[src/rtl/fp_norm_round_pipe.sv]
// fp_norm_round_pipe
// Three-stage normalise / round / pack stage between the MAC adder tree and
// result writeback. Takes a sign-magnitude accumulator sum with its exponent
// context and produces a (1, EXP_W, MAN_W) floating-point word. The stages
// use valid/ready handshakes.
//   S1: leading-one detect, zero detect, signed exponent.
//   S2: normalising shift, subnormal shift, guard/sticky extraction.
//   S3: round (truncate or nearest-even), overflow/underflow, pack.
// Build option FP_NORM_SATURATE_EN: an overflow returns the largest finite
// value instead of infinity. The overflow flag is still raised.
module fp_norm_round_pipe #(
    parameter int EXP_W   = 5,
    parameter int MAN_W   = 10,
    parameter int SUM_W   = 22,
    parameter int MAXE_W  = 6,
    parameter int QF_W    = 5,
    parameter int EXP_OFS = 10,
    parameter int CNT_W   = 16
) (
    input  logic                   clk,
    input  logic                   rst,
    input  logic                   in_valid,
    output logic                   in_ready,
    input  logic                   in_sign,
    input  logic [SUM_W-1:0]       in_mag,
    input  logic [MAXE_W-1:0]      in_max_exp,
    input  logic [QF_W-1:0]        in_q_frac,
    input  logic                   rnd_mode,
    output logic                   out_valid,
    input  logic                   out_ready,
    output logic [EXP_W+MAN_W:0]   out_data,
    output logic [2:0]             out_flags,
    output logic [CNT_W-1:0]       ovf_cnt,
    input  logic                   cnt_clr,
    output logic [50:0]            number
);

    // NW is the working width. It is at least hidden bit + mantissa + guard +
    // one sticky bit, so that short sums are zero-padded below the leading one.
    localparam int NW      = (SUM_W > MAN_W + 2) ? SUM_W : MAN_W + 3;
    localparam int LW      = $clog2(NW);
    localparam int EW      = MAXE_W + 3;
    localparam int SW      = EW + MAN_W;
    localparam int EXP_MAX = (1 << EXP_W) - 1;

    // Constant tally of the cells this structure instantiates:
    // flops, adder bits and shifter/detector mux bits.
    localparam int FLOP_CELLS  = (1 + 1 + NW + LW + 1 + EW + 1)
                               + (1 + 1 + 1 + 1 + EW + MAN_W + 2)
                               + (1 + 1 + EXP_W + MAN_W + 3)
                               + CNT_W;
    localparam int ARITH_CELLS = 3 * EW + EW + SW + CNT_W;
    localparam int MUX_CELLS   = NW * LW + 2 * NW * (LW + 1) + NW;
    localparam int CELL_TOTAL  = FLOP_CELLS + ARITH_CELLS + MUX_CELLS;

    // ------------------------------------------------------------------
    // Handshake: a stage may load when it is empty or its content leaves.
    // ------------------------------------------------------------------
    logic r_v1, r_v2, r_out_valid;
    logic w_rdy1, w_rdy2, w_rdy3;

    assign w_rdy3   = !r_out_valid || out_ready;
    assign w_rdy2   = !r_v2 || w_rdy3;
    assign w_rdy1   = !r_v1 || w_rdy2;
    assign in_ready = w_rdy1;

    // ------------------------------------------------------------------
    // Stage 1: leading one, zero detect, exponent
    // ------------------------------------------------------------------
    logic [NW-1:0]        w_mag_ext;
    logic [LW-1:0]        w_lead;
    logic                 w_zero;
    logic signed [EW-1:0] w_exp;

    assign w_mag_ext = NW'(in_mag);
    assign w_zero    = (in_mag == '0);
    // E = max_exp + L - q_frac - EXP_OFS, evaluated in EW bits so it cannot wrap.
    assign w_exp     = EW'(in_max_exp) + EW'(w_lead) - EW'(in_q_frac) - EW'(EXP_OFS);

    // Priority scan: the highest set bit of the magnitude wins.
    always_comb begin
        // NOTE: the default is assigned before the loop, so every path assigns
        // w_lead and no latch is inferred.
        w_lead = '0;
        for (int i = 0; i < NW; i++) begin
            if (w_mag_ext[i]) begin
                w_lead = LW'(i);
            end
        end
    end

    logic                 r_sign1, r_zero1, r_rnd1;
    logic [NW-1:0]        r_mag1;
    logic [LW-1:0]        r_lead1;
    logic signed [EW-1:0] r_exp1;

    // Stage valid bits: each stage takes its upstream valid whenever it may load.
    always_ff @(posedge clk) begin
        // NOTE: use non-blocking assignments for all registers. Every stage
        // then samples pre-edge values and the pipeline shifts as one.
        if (rst) begin
            r_v1 <= 1'b0;
            r_v2 <= 1'b0;
        end else begin
            if (w_rdy1) r_v1 <= in_valid;
            if (w_rdy2) r_v2 <= r_v1;
        end
    end

    // Stage 1 payload capture on an accepted input beat.
    always_ff @(posedge clk) begin
        // NOTE: payload registers have no reset. The valid bits alone qualify
        // them, and a flushed pipe never exposes stale payload.
        if (w_rdy1 && in_valid) begin
            r_sign1 <= in_sign;
            r_mag1  <= w_mag_ext;
            r_lead1 <= w_lead;
            r_zero1 <= w_zero;
            r_exp1  <= w_exp;
            r_rnd1  <= rnd_mode;
        end
    end

    // ------------------------------------------------------------------
    // Stage 2: normalise, denormalise, guard/sticky
    // ------------------------------------------------------------------
    logic [NW-1:0]   w_norm;
    logic            w_sub;
    logic [EW-1:0]   w_dist;
    logic [LW:0]     w_shamt;
    logic [2*NW-1:0] w_wide;
    logic [NW-1:0]   w_den;
    logic            w_lost;
    logic [MAN_W-1:0] w_man2;
    logic            w_g2, w_s2;
    logic [EW-1:0]   w_ep2;

    // Bring the leading one to the top. For E <= 0, shift right by a further
    // 1-E (capped at NW). Bits that fall off the bottom fold into sticky.
    always_comb begin
        w_norm  = r_mag1 << (LW'(NW - 1) - r_lead1);
        w_sub   = r_exp1[EW-1] || (r_exp1 == '0);
        w_dist  = EW'(1) - r_exp1;
        w_shamt = '0;
        if (w_sub) begin
            w_shamt = (w_dist > EW'(NW)) ? (LW+1)'(NW) : w_dist[LW:0];
        end
        w_wide  = {w_norm, {NW{1'b0}}} >> w_shamt;
        w_den   = w_wide[2*NW-1 -: NW];
        w_lost  = |w_wide[NW-1:0];
        w_man2  = w_den[NW-2 -: MAN_W];
        w_g2    = w_den[NW-2-MAN_W];
        w_s2    = (|w_den[NW-3-MAN_W:0]) || w_lost;
        // The exponent field is E only while the hidden one is still in
        // place. A subnormal has shifted it out, so its field is 0.
        w_ep2   = w_den[NW-1] ? r_exp1 : '0;
    end

    logic             r_sign2, r_zero2, r_rnd2, r_g2, r_s2;
    logic [EW-1:0]    r_ep2;
    logic [MAN_W-1:0] r_man2;

    // Stage 2 payload capture when stage 1 content advances.
    always_ff @(posedge clk) begin
        if (w_rdy2 && r_v1) begin
            r_sign2 <= r_sign1;
            r_zero2 <= r_zero1;
            r_rnd2  <= r_rnd1;
            r_ep2   <= w_ep2;
            r_man2  <= w_man2;
            r_g2    <= w_g2;
            r_s2    <= w_s2;
        end
    end

    // ------------------------------------------------------------------
    // Stage 3: round, range check, pack
    // ------------------------------------------------------------------
    logic                 w_inc, w_ovf, w_unf, w_inx;
    logic [SW-1:0]        w_sum;
    logic [EW-1:0]        w_fexp;
    logic [MAN_W-1:0]     w_fman;
    logic [EXP_W+MAN_W:0] w_data3;
    logic [2:0]           w_flags3;

    // Exponent and mantissa are rounded as one number. A mantissa carry then
    // moves subnormal to min normal, or normal to the next binade.
    always_comb begin
        w_inc   = r_rnd2 && r_g2 && (r_s2 || r_man2[0]);
        w_sum   = {r_ep2, r_man2} + SW'(w_inc);
        w_fexp  = w_sum[SW-1:MAN_W];
        w_fman  = w_sum[MAN_W-1:0];
        w_ovf   = !r_zero2 && (w_fexp >= EW'(EXP_MAX));
        w_inx   = !r_zero2 && (r_g2 || r_s2 || w_ovf);
        w_unf   = 1'b0;
        w_data3 = {r_sign2, w_fexp[EXP_W-1:0], w_fman};
        if (r_zero2) begin
            w_data3 = {r_sign2, {(EXP_W + MAN_W){1'b0}}};
        end else if (w_ovf) begin
`ifdef FP_NORM_SATURATE_EN
            w_data3 = {r_sign2, {(EXP_W - 1){1'b1}}, 1'b0, {MAN_W{1'b1}}};
`else
            w_data3 = {r_sign2, {EXP_W{1'b1}}, {MAN_W{1'b0}}};
`endif
        end else begin
            w_unf = w_inx && (w_fexp == '0);
        end
        w_flags3 = {w_ovf, w_unf, w_inx};
    end

    logic [EXP_W+MAN_W:0] r_out_data;
    logic [2:0]           r_out_flags;

    // Output register. It holds steady while the consumer stalls.
    always_ff @(posedge clk) begin
        if (rst) begin
            r_out_valid <= 1'b0;
            r_out_data  <= '0;
            r_out_flags <= '0;
        end else if (w_rdy3) begin
            r_out_valid <= r_v2;
            if (r_v2) begin
                r_out_data  <= w_data3;
                r_out_flags <= w_flags3;
            end
        end
    end

    // ------------------------------------------------------------------
    // Overflow event counter: delivered overflows only, saturating.
    // ------------------------------------------------------------------
    logic [CNT_W-1:0] r_ovf_cnt;

    // Clear wins over a same-cycle increment.
    always_ff @(posedge clk) begin
        if (rst) begin
            r_ovf_cnt <= '0;
        end else if (cnt_clr) begin
            r_ovf_cnt <= '0;
        end else if (r_out_valid && out_ready && r_out_flags[2] && (r_ovf_cnt != '1)) begin
            r_ovf_cnt <= r_ovf_cnt + CNT_W'(1);
        end
    end

    assign out_valid = r_out_valid;
    assign out_data  = r_out_data;
    assign out_flags = r_out_flags;
    assign ovf_cnt   = r_ovf_cnt;
    assign number    = 51'(CELL_TOTAL);

endmodule

[config.mk]
export PLATFORM = asap7
export DESIGN_NAME = fp_norm_round_pipe
export DESIGN_NICKNAME = d
export VERILOG_FILES = /design/src/rtl/fp_norm_round_pipe.sv
export SDC_FILE = /design/constraint.sdc
export NUM_CORES = 1
export LEC_CHECK = 0
export BUFFER_PORTS_ARGS = -buffer_cell BUFx2_ASAP7_75t_R
export CORE_MARGIN = 3
export CORE_UTILIZATION = 53
export CORNER = TC
export DETAILED_ROUTE_END_ITERATION = 8
export GPL_TIMING_DRIVEN = 0
export PLACE_DENSITY = 0.76
export SYNTH_ARGS = -nofsm -noshare
export SYNTH_HDL_FRONTEND = slang
export SYNTH_SLANG_ARGS = --single-unit
[constraint.sdc]
# times in ps, capacitances in fF
create_clock -name clk -period 870 [get_ports clk]
set_clock_uncertainty 5 [all_clocks]
set_input_delay 261 -clock clk [delete_from_list [all_inputs] [get_ports clk]]
set_output_delay 261 -clock clk [all_outputs]
set_load 2 [all_outputs]
[asap7_excerpts/config.mk]
# From asap7/config.mk (excerpt)
# A value set with ?= is a default, which the design's own settings replace.
export DONT_USE_CELLS          = *x1p*_ASAP7* *xp*_ASAP7*
export DONT_USE_CELLS          += SDF* ICG*
export PLACE_DENSITY ?= 0.60
export MIN_ROUTING_LAYER       ?= M2
export MIN_CLK_ROUTING_LAYER   ?= M4
export MAX_ROUTING_LAYER       ?= M7
[asap7_excerpts/tech.lef]
# From asap7/lef/asap7_tech_1x_201209.lef (excerpt)
LAYER M1
  TYPE ROUTING ;
  DIRECTION VERTICAL ;
  PITCH 0.036 ;
  WIDTH 0.018 ;
END M1
LAYER M2
  TYPE ROUTING ;
  DIRECTION HORIZONTAL ;
  WIDTH 0.018 ;
  PITCH 0.045 0.036 ;
END M2
LAYER M3
  TYPE ROUTING ;
  DIRECTION VERTICAL ;
  PITCH 0.036 ;
  WIDTH 0.018 ;
END M3
LAYER M4
  TYPE ROUTING ;
  DIRECTION HORIZONTAL ;
  PITCH 0.048 ;
  WIDTH 0.024 ;
END M4
LAYER M5
  TYPE ROUTING ;
  DIRECTION VERTICAL ;
  PITCH 0.048 ;
  WIDTH 0.024 ;
END M5
LAYER M6
  TYPE ROUTING ;
  DIRECTION HORIZONTAL ;
  PITCH 0.064 ;
  WIDTH 0.032 ;
END M6
LAYER M7
  TYPE ROUTING ;
  DIRECTION VERTICAL ;
  PITCH 0.064 ;
  WIDTH 0.032 ;
  TYPE ROUTING ;
  DIRECTION VERTICAL ;
END M7
# From asap7/lef/asap7sc7p5t_28_R_1x_220121a.lef (excerpt)
SITE asap7sc7p5t
  CLASS CORE ;
  SIZE 0.054 BY 0.270 ;
END asap7sc7p5t
[asap7_excerpts/setRC.tcl]
# From asap7/setRC.tcl (excerpt)
# kohm/um and fF/um, for estimates until the routed wires are extracted.
set_layer_rc -layer M2 -resistance 4.62311E-02 -capacitance 1.84542E-01
set_layer_rc -layer M3 -resistance 3.63251E-02 -capacitance 1.53955E-01
set_layer_rc -layer M4 -resistance 2.03083E-02 -capacitance 1.89434E-01
set_layer_rc -layer M5 -resistance 1.93005E-02 -capacitance 1.71593E-01
set_layer_rc -layer M6 -resistance 1.18619E-02 -capacitance 1.76146E-01
set_layer_rc -layer M7 -resistance 1.25311E-02 -capacitance 1.47030E-01
set_wire_rc -signal -resistance 3.23151E-02 -capacitance 1.73323E-01
set_wire_rc -clock -resistance 5.13971E-02 -capacitance 1.44549E-01
[asap7_excerpts/cells.lib]
/* Parts of the Liberty data used for synthesis and timing (excerpt, values as in the source). It
   holds, for a selection of cell families, the type with the most instances after synthesis of run
   1. Some cells of the worst setup path after layout of run 1 are included. Delay tables are given
   for some arcs of that path. Of an arc's conditions, only those that set its delay on the path are
   kept. Further tables are examples, with their first few index points only. Units and nominal
   conditions, the same in each file, are given once. Other cells, attributes and tables are
   omitted. */
/* asap7/lib/NLDM/asap7sc7p5t_AO_RVT_TT_nldm_211120.lib.gz */
library (asap7sc7p5t_AO_RVT_TT_nldm_211120) {
  delay_model : table_lookup;
  capacitive_load_unit (1,ff);
  leakage_power_unit : "1pW";
  time_unit : "1ps";
  voltage_unit : "1V";
  input_threshold_pct_fall : 50;
  input_threshold_pct_rise : 50;
  nom_temperature : 25;
  nom_voltage : 0.7;
  output_threshold_pct_fall : 50;
  output_threshold_pct_rise : 50;
  slew_lower_threshold_pct_fall : 10;
  slew_lower_threshold_pct_rise : 10;
  slew_upper_threshold_pct_fall : 90;
  slew_upper_threshold_pct_rise : 90;
  operating_conditions (PVT_0P7V_25C) {
    process : 1;
    temperature : 25;
    voltage : 0.7;
  }
  cell (AO21x1_ASAP7_75t_R) {
    area : 0.08748;
    leakage_power () {
      value : 121.333;
    }
    pin (Y) {
      direction : output;
      function : "(A1 * A2) + (B)";
    }
    pin (A1) {
      direction : input;
      capacitance : 0.556025;
      rise_capacitance : 0.556025;
      fall_capacitance : 0.547479;
    }
    pin (A2) {
      direction : input;
      capacitance : 0.57002;
      rise_capacitance : 0.57002;
      fall_capacitance : 0.56961;
    }
    pin (B) {
      direction : input;
      capacitance : 0.570737;
      rise_capacitance : 0.56451;
      fall_capacitance : 0.570737;
    }
  }
}
/* asap7/lib/NLDM/asap7sc7p5t_INVBUF_RVT_TT_nldm_220122.lib.gz */
library (asap7sc7p5t_INVBUF_RVT_TT_nldm_211120) {
  power_lut_template (power_template_7x7_x1) {
    variable_1 : input_transition_time;
    variable_2 : total_output_net_capacitance;
  }
  cell (BUFx2_ASAP7_75t_R) {
    area : 0.0729;
    leakage_power () {
      value : 136.426;
    }
    pin (Y) {
      direction : output;
      function : "A";
      internal_power () {
        related_pin : "A";
        rise_power (power_template_7x7_x1) {
          index_1 ("5, 10");
          index_2 ("1.44, 2.88, 5.76");
          values ( \
            "0.173793, 0.182104, 0.189609", \
            "0.170148, 0.177769, 0.186268" \
          );
        }
      }
    }
    pin (A) {
      direction : input;
      capacitance : 0.534279;
      rise_capacitance : 0.534279;
      fall_capacitance : 0.53423;
    }
  }
  cell (INVx1_ASAP7_75t_R) {
    area : 0.04374;
    leakage_power () {
      value : 51.1588;
    }
    pin (Y) {
      direction : output;
      function : "!A";
    }
    pin (A) {
      direction : input;
      capacitance : 0.619928;
      rise_capacitance : 0.619928;
      fall_capacitance : 0.619647;
    }
  }
}
/* asap7/lib/NLDM/asap7sc7p5t_SEQ_RVT_TT_nldm_220123.lib */
library (asap7sc7p5t_SEQ_RVT_TT_nldm_220123) {
  power_lut_template (passive_power_template_7x1) {
    variable_1 : input_transition_time;
  }
  cell (DFFHQNx1_ASAP7_75t_R) {
    area : 0.2916;
    leakage_power () {
      value : 229.737;
    }
    pin (QN) {
      direction : output;
      function : "IQN";
    }
    pin (CLK) {
      direction : input;
      capacitance : 0.474736;
      rise_capacitance : 0.474467;
      fall_capacitance : 0.474736;
      internal_power () {
        when : "(!D * !QN)";
        fall_power (passive_power_template_7x1) {
          index_1 ("5, 10");
          values ( \
            "0.573837, 0.570405" \
          );
        }
      }
    }
    pin (D) {
      direction : input;
      capacitance : 0.558822;
      rise_capacitance : 0.558822;
      fall_capacitance : 0.555706;
    }
    ff (IQN,IQNN) {
      clocked_on : "CLK";
      next_state : "!D";
    }
  }
}
/* asap7/lib/NLDM/asap7sc7p5t_SIMPLE_RVT_TT_nldm_211120.lib.gz */
library (asap7sc7p5t_SIMPLE_RVT_TT_nldm_211120) {
  lu_table_template (delay_template_7x7_x1) {
    variable_1 : input_net_transition;
    variable_2 : total_output_net_capacitance;
  }
  cell (AND2x2_ASAP7_75t_R) {
    area : 0.08748;
    leakage_power () {
      value : 149.786;
    }
    pin (Y) {
      direction : output;
      function : "(A * B)";
    }
    pin (A) {
      direction : input;
      capacitance : 0.483326;
      rise_capacitance : 0.483326;
      fall_capacitance : 0.470103;
    }
    pin (B) {
      direction : input;
      capacitance : 0.526322;
      rise_capacitance : 0.526025;
      fall_capacitance : 0.526322;
    }
  }
  cell (NAND2x1_ASAP7_75t_R) {
    area : 0.08748;
    pin (Y) {
      direction : output;
      function : "(!A) + (!B)";
      timing () {
        related_pin : "B";
        timing_sense : negative_unate;
        timing_type : combinational;
        cell_rise (delay_template_7x7_x1) {
          index_1 ("5, 10, 20, 40, 80, 160, 320");
          index_2 ("0.72, 1.44, 2.88, 5.76, 11.52, 23.04, 46.08");
          values ( \
            "8.419, 11.4826, 17.3441, 28.825, 51.5979, 97.0323, 187.847", \
            "10.162, 13.1686, 19.0423, 30.5922, 53.3917, 98.8044, 189.635", \
            "13.3084, 16.7799, 22.6515, 34.1504, 57.0868, 102.469, 193.251", \
            "17.7759, 22.5123, 29.8862, 41.8162, 64.6018, 110.272, 200.694", \
            "24.1527, 30.6965, 40.686, 55.8825, 79.3889, 124.63, 215.237", \
            "33.4962, 42.2914, 56.0224, 77.1194, 108.249, 155.287, 246.146", \
            "47.5216, 58.9688, 78.0247, 106.629, 149.89, 212.137, 307.112" \
          );
        }
      }
    }
    pin (A) {
      direction : input;
      capacitance : 0.990183;
      rise_capacitance : 0.990183;
      fall_capacitance : 0.953971;
    }
    pin (B) {
      direction : input;
      capacitance : 0.990331;
      rise_capacitance : 0.988843;
      fall_capacitance : 0.990331;
    }
  }
  cell (XNOR2x2_ASAP7_75t_R) {
    area : 0.16038;
    pin (Y) {
      direction : output;
      function : "(A * B) + (!A * !B)";
      timing () {
        related_pin : "B";
        timing_sense : negative_unate;
        timing_type : combinational;
        when : "!A";
        cell_fall (delay_template_7x7_x1) {
          index_1 ("5, 10, 20, 40, 80, 160, 320");
          index_2 ("1.44, 2.88, 5.76, 11.52, 23.04, 46.08, 92.16");
          values ( \
            "34.1295, 37.7838, 43.7251, 54.0229, 73.1925, 110.789, 185.707", \
            "35.6131, 39.2336, 45.1802, 55.4651, 74.6497, 112.252, 187.178", \
            "38.2382, 41.883, 47.8217, 58.1077, 77.2829, 114.908, 189.825", \
            "42.1618, 45.8018, 51.7357, 62.0223, 81.1895, 118.785, 193.701", \
            "47.7911, 51.4048, 57.3205, 67.564, 86.7248, 124.338, 199.27", \
            "55.7011, 59.3283, 65.2642, 75.5284, 94.6766, 132.29, 207.137", \
            "66.5066, 70.1011, 76.0546, 86.3914, 105.582, 143.169, 218.006" \
          );
        }
      }
    }
    pin (A) {
      direction : input;
      capacitance : 0.972655;
      rise_capacitance : 0.968393;
      fall_capacitance : 0.972655;
    }
    pin (B) {
      direction : input;
      capacitance : 0.940348;
      rise_capacitance : 0.940348;
      fall_capacitance : 0.83577;
    }
  }
}
# Yosys cells after proc, flatten, opt, wreduce, memory -nomap -nowiden
# Index checks and enable logic that the tools add are counted.
dict set report totals {
  register_bits 101
  wordCells 87
}
dict set report classes {
  add_sub_neg 7
  n_lt_le_gt_ge 2
  n_eq_ne 1
  shifts 2
  n_mux 27
  n_reduce_logical 29
}
# op count
set ops {}
lappend ops {{$mux W5} 20}
lappend ops {{$shr A44 B6 Y44} 1}
lappend ops {{$mux W15} 2}
lappend ops {{$logic_not A22 Y1} 1}
lappend ops {{$reduce_or A22 Y1} 1}
lappend ops {{$shl A22 B5 Y22} 1}
lappend ops {{$add A19 B1 Y19} 1}
lappend ops {{$logic_not A9 Y1} 2}
lappend ops {{$add A16 B1 Y16 const B} 1}
lappend ops {{$ne A16 B16 Y1 const B} 1}
lappend ops {{$mux W6} 2}
lappend ops {{$logic_and A1 B1 Y1} 10}
lappend ops {{$reduce_or A10 Y1} 1}
lappend ops {{$ge A9 B5 Y1 const B} 1}
lappend ops {{$gt A9 B5 Y1 const B} 1}
lappend ops {{$sub A2 B9 Y9 const A} 1}
lappend ops {{$sub A8 B5 Y9 const B} 1}
lappend ops {{$logic_or A1 B1 Y1} 8}
lappend ops {{$sub A7 B5 Y8} 1}
lappend ops {{$add A6 B5 Y7} 1}
lappend ops {{$sub A5 B5 Y5 const A} 1}
lappend ops {{$logic_not A1 Y1} 4}
lappend ops {{$mux W1} 3}
lappend ops {{$reduce_and A2 Y1} 1}
lappend ops {{$reduce_or A2 Y1} 1}

# Logic depth before layout (Yosys ltp)
# Gate-level depths: netlist of run 1.
dict set report logic_depth {
  word_depth 24
  mapped_depth 19
}

# Least setup slack after synthesis of run 1
# No wires, ideal clock.
dict set report synth_path {
  path_type {input port to flip-flop}
  start {in in_mag[5]}
  end {reg r_exp1[6]}
  arrival_time_ps 755.7
  required_time_ps 844.9
  path_slack_ps 89.2
  cell_stages 18
  path_buffers 0
  cell_sequence {INVx1 > OA211x2 > OR3x1 > AOI211x1 > OR3x1 > AOI211x1 > OR3x1 > NAND2x1 > FAx1 > INVx1 > FAx1 > XNOR2x2 > XNOR2x2 > OR2x2 > AO21x1 > NOR2x1 > FAx1 > AO21x1}
}
dict set report synth_between {
  elab_chain_len 20
}
# item line
set synth_lines {}
lappend synth_lines {{start, declared} 25} ;# input logic [SUM_W-1:0] in_mag,
lappend synth_lines {{$mux W5 (17 in a row)} 86} ;# if (w_mag_ext[i]) begin
lappend synth_lines {{$add A6 B5 Y7} 78} ;# assign w_exp = EW'(in_max_exp) + EW'(w_lead) - EW'(in_q_frac) - EW'(EXP_OFS);
lappend synth_lines {{$sub A7 B5 Y8} 78}
lappend synth_lines {{$sub A8 B5 Y9} 78}
lappend synth_lines {{via w_exp[6]} 73} ;# logic signed [EW-1:0] w_exp;
lappend synth_lines {{end signal, assigned} 119} ;# r_exp1 <= w_exp;
lappend synth_lines {{end, declared} 95} ;# logic signed [EW-1:0] r_exp1;
# The timed path passes the listed nets, and every way through them passes these cells.
# A chain may end at the register's enable or synchronous reset.

# Worst setup path in the final report of run 1
dict set report layout_path {
  start {in in_mag[5]}
  end {reg r_exp1[8]}
}
dict set report layout_between {
  elab_chain_len 20
}
# item line
set layout_lines {}
lappend layout_lines {{$mux W5 (17 in a row)} 86}
lappend layout_lines {{$add A6 B5 Y7} 78}
lappend layout_lines {{$sub A7 B5 Y8} 78}
lappend layout_lines {{$sub A8 B5 Y9} 78}
# Every way passes these cells.

# Use of the excerpt's cells after synthesis of run 1
# lib_cell count area_um2
set synth_cells_by_type {}
lappend synth_cells_by_type {INVx1 109 4.768}
lappend synth_cells_by_type {BUFx2 103 7.509}
lappend synth_cells_by_type {DFFHQNx1 99 28.868}
lappend synth_cells_by_type {AO21x1 78 6.823}
lappend synth_cells_by_type {AND2x2 66 5.774}
lappend synth_cells_by_type {NAND2x1 60 5.249}
lappend synth_cells_by_type {XNOR2x2 28 4.491}
lappend synth_cells_by_type {{types not in the excerpt (36)} 447 49.849}
lappend synth_cells_by_type {{all cells} 990 113.330}

# Slew, load and delay along the final worst setup path of run 1
# Extracted parasitics: loads include the wires, and delays are computed at the effective capacitance, not at the whole load.
dict set report layout_path_start {
  path_type {input port to flip-flop}
  port_arrival_ps 261.0
}
# lib_cell pins edge_in_out input_wire_delay_ps input_slew_ps load_cap_fF arc_delay_ps
set layout_arcs {}
lappend layout_arcs {BUFx2 A->Y rise->rise 0.1 0.2 2.58 18.0}
lappend layout_arcs {INVx1 A->Y rise->fall 0.1 15.6 1.52 12.2}
lappend layout_arcs {OA211x2 C->Y fall->fall 0.1 14.1 0.72 38.0}
lappend layout_arcs {OR3x1 C->Y fall->fall 0.1 12.9 1.14 31.7}
lappend layout_arcs {AOI211x1 A2->Y fall->rise 0.2 14.9 0.96 16.9}
lappend layout_arcs {OR3x1 C->Y rise->rise 0.1 22.9 0.96 20.8}
lappend layout_arcs {AOI211x1 A1->Y rise->fall 0.1 12.1 0.91 17.1}
lappend layout_arcs {OR3x1 C->Y fall->fall 0.1 23.2 1.67 36.2}
lappend layout_arcs {NAND2x1 B->Y fall->rise 0.1 18.7 1.59 16.9}
lappend layout_arcs {FAx1 CI->CON rise->fall 0.1 22.8 4.70 42.8}
lappend layout_arcs {FAx1 CON->SN fall->rise 0.0 72.0 0.66 26.7}
lappend layout_arcs {INVx1 A->Y rise->fall 0.0 34.2 3.67 25.4}
lappend layout_arcs {FAx1 B->CON fall->rise 0.3 32.4 2.04 39.7}
lappend layout_arcs {XNOR2x2 B->Y rise->rise 0.1 55.7 1.04 35.1}
lappend layout_arcs {XNOR2x2 B->Y rise->fall 0.1 13.7 1.77 37.4}
lappend layout_arcs {OR2x2 B->Y fall->fall 0.1 14.3 2.15 27.1}
lappend layout_arcs {AO21x1 A1->Y fall->fall 0.1 15.6 2.10 28.4}
lappend layout_arcs {NOR2x1 A->Y fall->rise 0.1 19.4 1.52 16.8}
lappend layout_arcs {FAx1 CI->CON rise->fall 0.1 18.7 1.03 20.3}
lappend layout_arcs {NAND2x1 A->Y fall->rise 0.1 26.6 0.90 18.4}
lappend layout_arcs {OA21x2 B->Y rise->rise 0.1 20.0 0.62 23.1}
dict set report layout_capture {
  arrival_time_ps 812.3
  required_time_ps 920.4
  path_slack_ps 108.1
}

==> impl_metrics.json, run 1 <==
{
  "status": "complete, no violations",
  "gp_congestion": 0.6062,
  "worst-path-buf-inv": 3,
  "grt_overflow": 0,
  "num_vias": 9000,
  "cpMaxStageDelayCell": "FAx1",
  "core_um2": 208.6,
  "tritoncts": "done",
  "cts_resized": 0,
  "crit_path_max_incr_delay_ps": 69,
  "finalHoldViolCount": 0,
  "final_common_cell": "BUFx2",
  "cp.required_ps": 920,
  "dieArea_um2": 425.3,
  "initialDrtViolationCount": 229,
  "dr_wl_m3_um": 1286,
  "clkLatencyLatePin_ps": 70,
  "ys_seq_elements": 99,
  "track_usage": 0.07233,
  "multi_input_area_um2": 71.95,
  "ir_drop_mv": 1.232,
  "drive_gt1_frac": 0.3690,
  "pin_count": 128,
  "hp-class": "reg -> reg",
  "die-height_um": 20.62,
  "ys_warn_count": 1,
  "drt_wl_total_um": 2633,
  "placement.io_buffers": 75,
  "power_density_nw_per_um2": 4265,
  "grt_max_degree": 18,
  "path_class": "in -> reg",
  "endpoint_kind": "flop",
  "cp.arrival_ps": 812,
  "slew_headroom": 0.4972,
  "antenna_left": 0,
  "min_period_over_period": 0.8758,
  "dp_hpwl_um": 2219,
  "clock-root-buffer": "BUFx4",
  "synthCells": 990,
  "postCtsSetupRepairBufs": 0,
  "drc": 0,
  "antenna_cells": 0,
  "synth_flop_cell": "DFFHQNx1",
  "power_w": 0.0005379,
  "die_width_um": 20.62,
  "cp_top_family": "simple AND/OR/NAND/NOR gates",
  "avgSynthCellArea_um2": 0.1145,
  "wl_per_cell_um": 2.130,
  "initial_utilization": 0.5432,
  "cts_sinks": 99,
  "grt_pass1_wl_um": 4092,
  "dp_slack_ps": 28.99,
  "max_clock_freq_ghz": 1.312,
  "crit_chain": "BUFx2, INVx1, OA211x2, OR3x1, AOI211x1, OR3x1, AOI211x1, OR3x1, NAND2x1, FAx1, INVx1, FAx1, XNOR2x2, XNOR2x2, OR2x2, AO21x1, NOR2x1, FAx1, NAND2x1, OA21x2",
  "tns_ps": 0,
  "first_global_vias": 7968,
  "synth-async-reset-ratio": 0,
  "report.final.slew_viol_count": 0,
  "final_cell_mix": "BUFx2 (178), INVx1 (109), DFFHQNx1 (99)",
  "syn2layout_area_growth_pct": 11.30,
  "cts_max_level": 3,
  "rsz0062_at_grt": "false",
  "hold_buffers": 0,
  "p_leak_nw": 109.8,
  "syn-cell-area_um2": 113.3,
  "wl_m4_um": 293,
  "rows": 53,
  "layout_min_cycle_time_ps": 761.9,
  "cts_buffers": 9,
  "fin_ws_ps": 108.1,
  "wl_m2_um": 959,
  "layout.nets": 1171,
  "synth_cell_types": 43,
  "start_kind": "input port",
  "setup_viol": 0,
  "path_clk_slew_ps": 34,
  "worstMarginPinSlew_ps": 160.9,
  "n_fill_cell": 1207,
  "crit_path_max_fanout": 5,
  "first_pass_iters": 4,
  "clockBufferDepth": 2,
  "synth-seq-area-share": 0.2547,
  "max_cap_violations": 0,
  "routed_via_density": 7.282,
  "seq_area_um2": 28.87
}
synth_stat cells (2+ instances only):
cell	number	area, µm²
NOR3x1	2	0.3208
AOI21x1	23	2.683
XOR2x2	7	1.123
AO222x2	3	0.5249
AND3x1	60	5.249
DFFHQNx1	99	28.87
OAI22x1	14	2.041
BUFx2	103	7.509
INVx1	109	4.768
AO22x1	14	1.837
OA21x2	37	3.776
NAND2x1	60	5.249
AO31x2	3	0.6998
XNOR2x2	28	4.491
OR5x1	4	0.4666
FAx1	6	1.225
MAJx2	5	0.6561
AND4x1	13	1.327
AO21x1	78	6.823
OR3x1	53	4.636
AOI211x1	5	0.8748
OA22x2	5	0.7290
AO221x1	13	1.895
AOI22x1	3	0.4374
OA221x2	3	0.6998
NAND3x1	2	0.3208
AO211x2	2	0.4666
NOR2x1	31	2.712
OA211x2	38	4.432
OR4x1	30	3.062
OR2x2	20	1.750
AND2x2	66	5.774
OAI21x1	19	2.216
AO32x1	23	2.683
through the flow:
step	cell area, µm²	hold slack, ps	cells	utilization
2_1_floorplan	115.5	44.53	1039	-
3_3_place_gp	124.0	49.67	1220	0.5945
3_5_place_dp	124.0	50.73	1220	0.5945
4_1_cts	126.1	49.82	1236	0.6045
5_1_grt	126.1	51.23	1236	0.6045
6_report	126.1	49.10	1236	0.6045
area by class of cell:
cell class              instances  share of cell area
tie cells                      51             0.01769
plain buffers                 104             0.06022
inverters                     110             0.03826
repair buffers                 75             0.04335
clock buffers                  12             0.01144
flip-flops and latches         99              0.2289
clock inverters                 4            0.005202
well taps                     106             0.02451
multi-input cells             675              0.5705
kinds of logic after synthesis:
family	synth area share
AO/OA/AOI/OAI	0.2955
AND/OR/NAND/NOR	0.2733
flip-flops	0.2547
adder cells (fa/ha/maj)	0.01660
buffers and inverters	0.1096
XOR/XNOR	0.04953
other	0.0007719
power breakdown:
group | internal, W | switching (W)
clock network | 0.0000337 | 0.0000494
registers | 0.000160 | 0.0000187
logic | 0.000139 | 0.000137
total | 0.000333 | 0.000205
sequential cells by signal (all words and copies together) (netlist names), 3 cells and up:
name,cells
r_mag1,22
r_lead1,5
out_data,16
r_ep2,8
r_man2,10
out_flags,3
r_exp1,8
ovf_cnt,16
worst paths after layout:
| check | start | end | slack (ps) | depth (start not counted) |
|---|---|---|---|---|
| worst max-delay path | in_mag[5] | r_exp1[8] | 108 | 20 |
| worst min-delay path | r_sign2 | r_sign2 | 49 | 1 |
| worst max register to register | r_lead1[1] | r_s2 | 329 | 13 |
| worst min register to register | r_sign2 | r_sign2 | 49 | 1 |
layer usage:
layer	track usage	vias to the layer above	share of wire
M6	0	0	0
M2	0.1526	4731	0.36
M3	0.1516	526	0.49
M5	0.01861	0	0.035
M4	0.02612	94	0.11
M7	0	-	0
M1	-	3649	-
Power figures use the tool's default switching activity.
==> inputs of run 2 (changes only) <==
--- a/config.mk
+++ b/config.mk
@@ -10,7 +10,6 @@
 export CORE_UTILIZATION = 53
 export CORNER = TC
 export DETAILED_ROUTE_END_ITERATION = 8
-export GPL_TIMING_DRIVEN = 0
 export PLACE_DENSITY = 0.76
 export SYNTH_ARGS = -nofsm -noshare
 export SYNTH_HDL_FRONTEND = slang
==> run 2 against run 1 <==
  * Utilization is 3.2 points lower
  * Critical path depth unchanged
  * Register-to-register slack got worse by 55 ps
  * Cell count shrank 8.1%
  * Sequential cell count unchanged
==> impl_metrics.json, run 2 (same netlist as run 1, synthesis figures left out) <==
{
  "rsz0062_at_grt": "false",
  "n_fill_cell": 1171,
  "layout_min_cycle_time_ps": 757.7,
  "grt_use_m4": 0.02748,
  "die-height_um": 20.62,
  "initialDrtViolationCount": 288,
  "min_period_over_period": 0.8709,
  "rows": 53,
  "tritoncts": "done",
  "layout.nets": 1071,
  "clock-root-buffer": "BUFx4",
  "num_vias": 8579,
  "final_common_cell": "INVx1",
  "multi_input_area_um2": 71.95,
  "endpoint_kind": "flop",
  "power_w": 0.0005350,
  "cts_resized": 0,
  "worstMarginPinSlew_ps": 235.0,
  "whs_path_depth": 1,
  "crit_path_max_fanout": 5,
  "initial_utilization": 0.5432,
  "whs_endpoint": "r_sign2",
  "r2r-end": "r_s2",
  "rr_worst_depth": 11,
  "max_clock_freq_ghz": 1.320,
  "report.final.slew_viol_count": 0,
  "syn2layout_area_growth_pct": 5.404,
  "grt.m3_usage": 0.1385,
  "seq_area_um2": 28.88,
  "pin_count": 128,
  "clockBufferDepth": 2,
  "hold_buffers": 0,
  "cp.required_ps": 921,
  "antenna_cells": 0,
  "dp_slack_ps": 31.98,
  "dieArea_um2": 425.3,
  "core_um2": 208.6,
  "postCtsSetupRepairBufs": 0,
  "path_clk_slew_ps": 31,
  "die_width_um": 20.62,
  "drc": 0,
  "placement.io_buffers": 76,
  "finalHoldViolCount": 0,
  "dp_hpwl_um": 2007,
  "track_usage": 0.06715,
  "grt_max_degree": 44,
  "power_density_nw_per_um2": 4478,
  "p_leak_nw": 99.42,
  "cts_sinks": 99,
  "drive_gt1_frac": 0.3087,
  "busiest_layer": "M2",
  "grtUsagem2": 0.1405,
  "largest_register_ffs": 22,
  "drt_wl_total_um": 2446,
  "routed_via_density": 7.552,
  "rrSetupSlack_ps": 274,
  "grt_pass1_wl_um": 3839,
  "cts_buffers": 9,
  "wl_per_cell_um": 2.153,
  "max_cap_violations": 0,
  "hp-start": "r_sign2",
  "top_register": "r_mag1",
  "slew_headroom": 0.2657,
  "hp-class": "reg -> reg",
  "status": "complete, no violations",
  "clkLatencyLatePin_ps": 70,
  "cts_max_level": 3,
  "antenna_left": 0,
  "path_class": "in -> reg",
  "setup_viol": 0,
  "gp_congestion": 0.6015,
  "cp.arrival_ps": 808,
  "first_pass_iters": 3,
  "tns_ps": 0,
  "start_kind": "input port",
  "grt_overflow": 0,
  "timing.rr.start": "r_lead1[1]",
  "first_global_vias": 7674,
  "final_cell_mix": "INVx1 (109), DFFHQNx1 (98), AO21x1 (78)",
  "fin_ws_ps": 112.3,
  "ir_drop_mv": 1.802
}
run 2: changes by cell type in the layout (fill, tap and decap cells not counted), sizes merged:
cell	change
BUF	-100
CKINVDC	+1
INV	-1
run 2: cell type report:
cell class | instances | share of cell area
inverter | 110 | 0.04040
clock buffer | 12 | 0.01477
clock inverter | 4 | 0.007567
tap | 106 | 0.02588
timing repair buffer | 79 | 0.04858
tie | 51 | 0.01867
sequential | 99 | 0.2418
multi-input combinational | 675 | 0.6023
run 2: worst max-delay path, stage by stage:
cell and delay (ps):
BUFx2 18, INVx1 12, OA211x2 38, OR3x1 31, AOI211x1 16, OR3x1 21, AOI211x1 16, OR3x1 36
NAND2x1 17, FAx1 69, INVx1 25, FAx1 40, XNOR2x2 36, XNOR2x2 37, OR2x2 27, AO21x1 28
NOR2x1 17, FAx1 20, NAND2x1 17, OA21x2 24
run 2: stage by stage:
step	area [µm²]	hold WS (ps)	cells	util
2_1_floorplan	115.5	44.53	1039	-
3_3_place_gp	116.8	49.79	1120	0.5597
3_5_place_dp	116.8	49.98	1120	0.5597
4_1_cts	119.5	48.94	1136	0.5725
5_1_grt	119.5	50.94	1136	0.5725
6_report	119.5	48.62	1136	0.5725
run 2: worst max path at each step:
stage | from | to
floorplan | in_mag[5] | r_exp1[6]
global placement | in_mag[5] | r_exp1[8]
detailed placement | in_mag[5] | r_exp1[8]
CTS | in_mag[5] | r_exp1[8]
global route | in_mag[5] | r_exp1[8]
finish | in_mag[5] | r_exp1[8]
run 2: power breakdown:
part	internal [W]	total [W]	switching [W]
logic	0.000130	0.000259	0.000129
clock network	0.0000437	0.0000946	0.0000509
registers	0.000160	0.000181	0.0000211
total	0.000334	0.000535	0.000201
run 2: layer usage:
layer / vias to the layer above / wire [µm]
M6: 0 / 2
M4: 84 / 270
M5: 2 / 99
M2: 4583 / 885
M7: - / 0
M3: 461 / 1187
M1: 3449 / -
==> inputs of run 3 (changes only) <==
--- a/config.mk
+++ b/config.mk
@@ -7,10 +7,10 @@
 export LEC_CHECK = 0
 export BUFFER_PORTS_ARGS = -buffer_cell BUFx2_ASAP7_75t_R
 export CORE_MARGIN = 3
-export CORE_UTILIZATION = 53
+export CORE_UTILIZATION = 56
 export CORNER = TC
 export DETAILED_ROUTE_END_ITERATION = 8
-export PLACE_DENSITY = 0.76
+export PLACE_DENSITY = 0.8
 export SYNTH_ARGS = -nofsm -noshare
 export SYNTH_HDL_FRONTEND = slang
 export SYNTH_SLANG_ARGS = --single-unit
==> run 3 against run 2 <==
  * Non-clock buffer count stayed put
  * Largest power group unchanged
  * Clock power decreased by 8.7%
  * Combinational power hardly changed
  * Routed wire length is 0.86% higher
  * Setup slack worse by 3.9 ps
  * Critical endpoint unchanged
  * Clock-buffer cell count is the same
  * Die area shrank 3.8%
  * Hold slack improved by 0.78 ps
==> impl_metrics.json, run 3 (same netlist as run 1, synthesis figures left out) <==
{
  "grt_max_degree": 43,
  "max_clock_freq_ghz": 1.313,
  "layout_min_cycle_time_ps": 761.6,
  "syn2layout_area_growth_pct": 4.889,
  "hp-class": "reg -> reg",
  "busiest_layer": "M2",
  "start_kind": "input port",
  "die_width_um": 20.23,
  "dp_cells": 1116,
  "hp-start": "r_sign2",
  "grtUsagem2": 0.1478,
  "path_depth": 20,
  "clkLatencyLatePin_ps": 70,
  "tritoncts": "done",
  "startpoint": "in_mag[5]",
  "crit_chain": "BUFx2, INVx1, OA211x2, OR3x1, AOI211x1, OR3x1, AOI211x1, OR3x1, NAND2x1, FAx1, INVx1, FAx1, XNOR2x2, XNOR2x2, OR2x2, AO21x1, NOR2x1, FAx1, NAND2x1, OA21x2",
  "final_common_cell": "INVx1",
  "num_vias": 8743,
  "rows": 51,
  "worst-path-buf-inv": 3,
  "path_class": "in -> reg",
  "power_w": 0.0005273,
  "finish.instance_area_um2": 118.9,
  "report.final.slew_viol_count": 0,
  "cp-endpoint": "r_exp1[8]",
  "cp.arrival_ps": 811,
  "worstMarginPinSlew_ps": 235.7,
  "cpMaxStageDelayCell": "FAx1",
  "wl_per_cell_um": 2.179,
  "drc": 0,
  "cts_sinks": 99,
  "drive_gt1_frac": 0.3087,
  "tns_ps": 0,
  "grt_pass1_wl_um": 3763,
  "cp.required_ps": 920,
  "gp_congestion": 0.5985,
  "grt_overflow": 0,
  "largest_register_ffs": 22,
  "clockBufferDepth": 2,
  "wl_m2_um": 909,
  "min_period_over_period": 0.8754,
  "initialDrtViolationCount": 279,
  "clock-root-buffer": "BUFx4",
  "status": "complete, no violations",
  "power_density_nw_per_um2": 4436,
  "routed_via_density": 7.723,
  "core_um2": 194.8,
  "pin_count": 128,
  "grt.m3_usage": 0.1406,
  "final_cell_mix": "INVx1 (109), DFFHQNx1 (98), AO21x1 (78)",
  "grt_use_m4": 0.02522,
  "rr_worst_depth": 11,
  "dp_hpwl_um": 2001,
  "initial_utilization": 0.5817,
  "layout.nets": 1071,
  "slew_headroom": 0.2635,
  "place_area_um2": 116.7,
  "placement.io_buffers": 76,
  "antenna_cells": 0,
  "rsz0062_at_grt": "false",
  "first_global_vias": 7615,
  "crit_path_max_fanout": 5,
  "drt_wl_total_um": 2467,
  "path_clk_slew_ps": 35,
  "rrSetupSlack_ps": 273,
  "die-height_um": 20.23,
  "ir_drop_mv": 1.413,
  "track_usage": 0.06930,
  "crit_path_max_incr_delay_ps": 68,
  "cts_max_level": 3,
  "setup_viol": 0,
  "antenna_left": 0,
  "endpoint_kind": "flop",
  "final_cell_count_no_fill": 1132,
  "cp_top_family": "simple AND/OR/NAND/NOR gates",
  "p_leak_nw": 98.87,
  "first_pass_iters": 4,
  "postCtsSetupRepairBufs": 0,
  "hold_buffers": 0,
  "top_register": "r_mag1",
  "finalHoldViolCount": 0,
  "r2r-end": "r_s2",
  "cts_resized": 0,
  "cts_buffers": 9,
  "timing.rr.start": "r_lead1[1]",
  "dr_wl_m3_um": 1182,
  "dieArea_um2": 409.1,
  "max_cap_violations": 0,
  "wl_m4_um": 263
}
==> run 3: cell types whose count changed in the layout (fill, tap and decap cells not counted) <==
cell / delta
INVx3: +1
INVx6: -1
BUFx4f: +1
INVx8: +1
CKINVDCx10: -1
BUFx2: +1
BUFx10: -2
==> run 3: how the worst min path moves through the flow <==
stage / endpoint / slack, ps / cells past startpoint
after detailed placement: r_sign2 / 50 / 1
after floorplan: r_zero1 / 45 / 1
final: r_sign2 / 49 / 1
after global placement: r_sign2 / 50 / 1
after CTS: r_sign2 / 49 / 1
after global routing: r_sign2 / 51 / 1
==> run 3: where the power goes <==
part	total [W]	switching [W]	internal, W
clock	0.0000864	0.0000498	0.0000366
sequential	0.000181	0.0000211	0.000160
combinational	0.000260	0.000129	0.000130
total	0.000527	0.000200	0.000327
==> run 3: through the flow <==
stage | hold WS (ps) | utilization | setup slack (ps)
finish | 49.39 | 0.6102 | 108.4
global route | 51.39 | 0.6102 | 88.98
CTS | 49.23 | 0.6102 | 108.2
detailed placement | 50.20 | 0.5989 | 30.54
global placement | 49.90 | 0.5989 | 41.90
floorplan | 44.53 | - | 89.24
==> run 3: cell type report <==
type | instances | area, µm²
Fill cell | 1114 | 75.95
Inverter | 110 | 4.826
Clock buffer | 12 | 1.545
Clock inverter | 4 | 0.6561
Multi-Input combinational cell | 675 | 71.95
Sequential cell | 99 | 28.88
Tap cell | 102 | 2.974
Timing Repair Buffer | 79 | 5.803
Tie cell | 51 | 2.231
==> run 3: per-layer routing <==
metal,part of all wire,vias up
M5,0.045,0
M6,0,0
M2,0.37,4670
M1,-,3449
M7,0,-
M4,0.11,89
M3,0.48,535
==> run 3: worst register-to-register path: stages (launching register included) <==
cell and delay, ps:
DFFHQNx2 101, BUFx3 68, XOR2x2 79, OR3x1 44
OA211x2 41, OR4x1 42, AO32x1 37, AO22x1 32
AO221x1 37, OA21x2 27, OR4x1 38, AO222x2 43
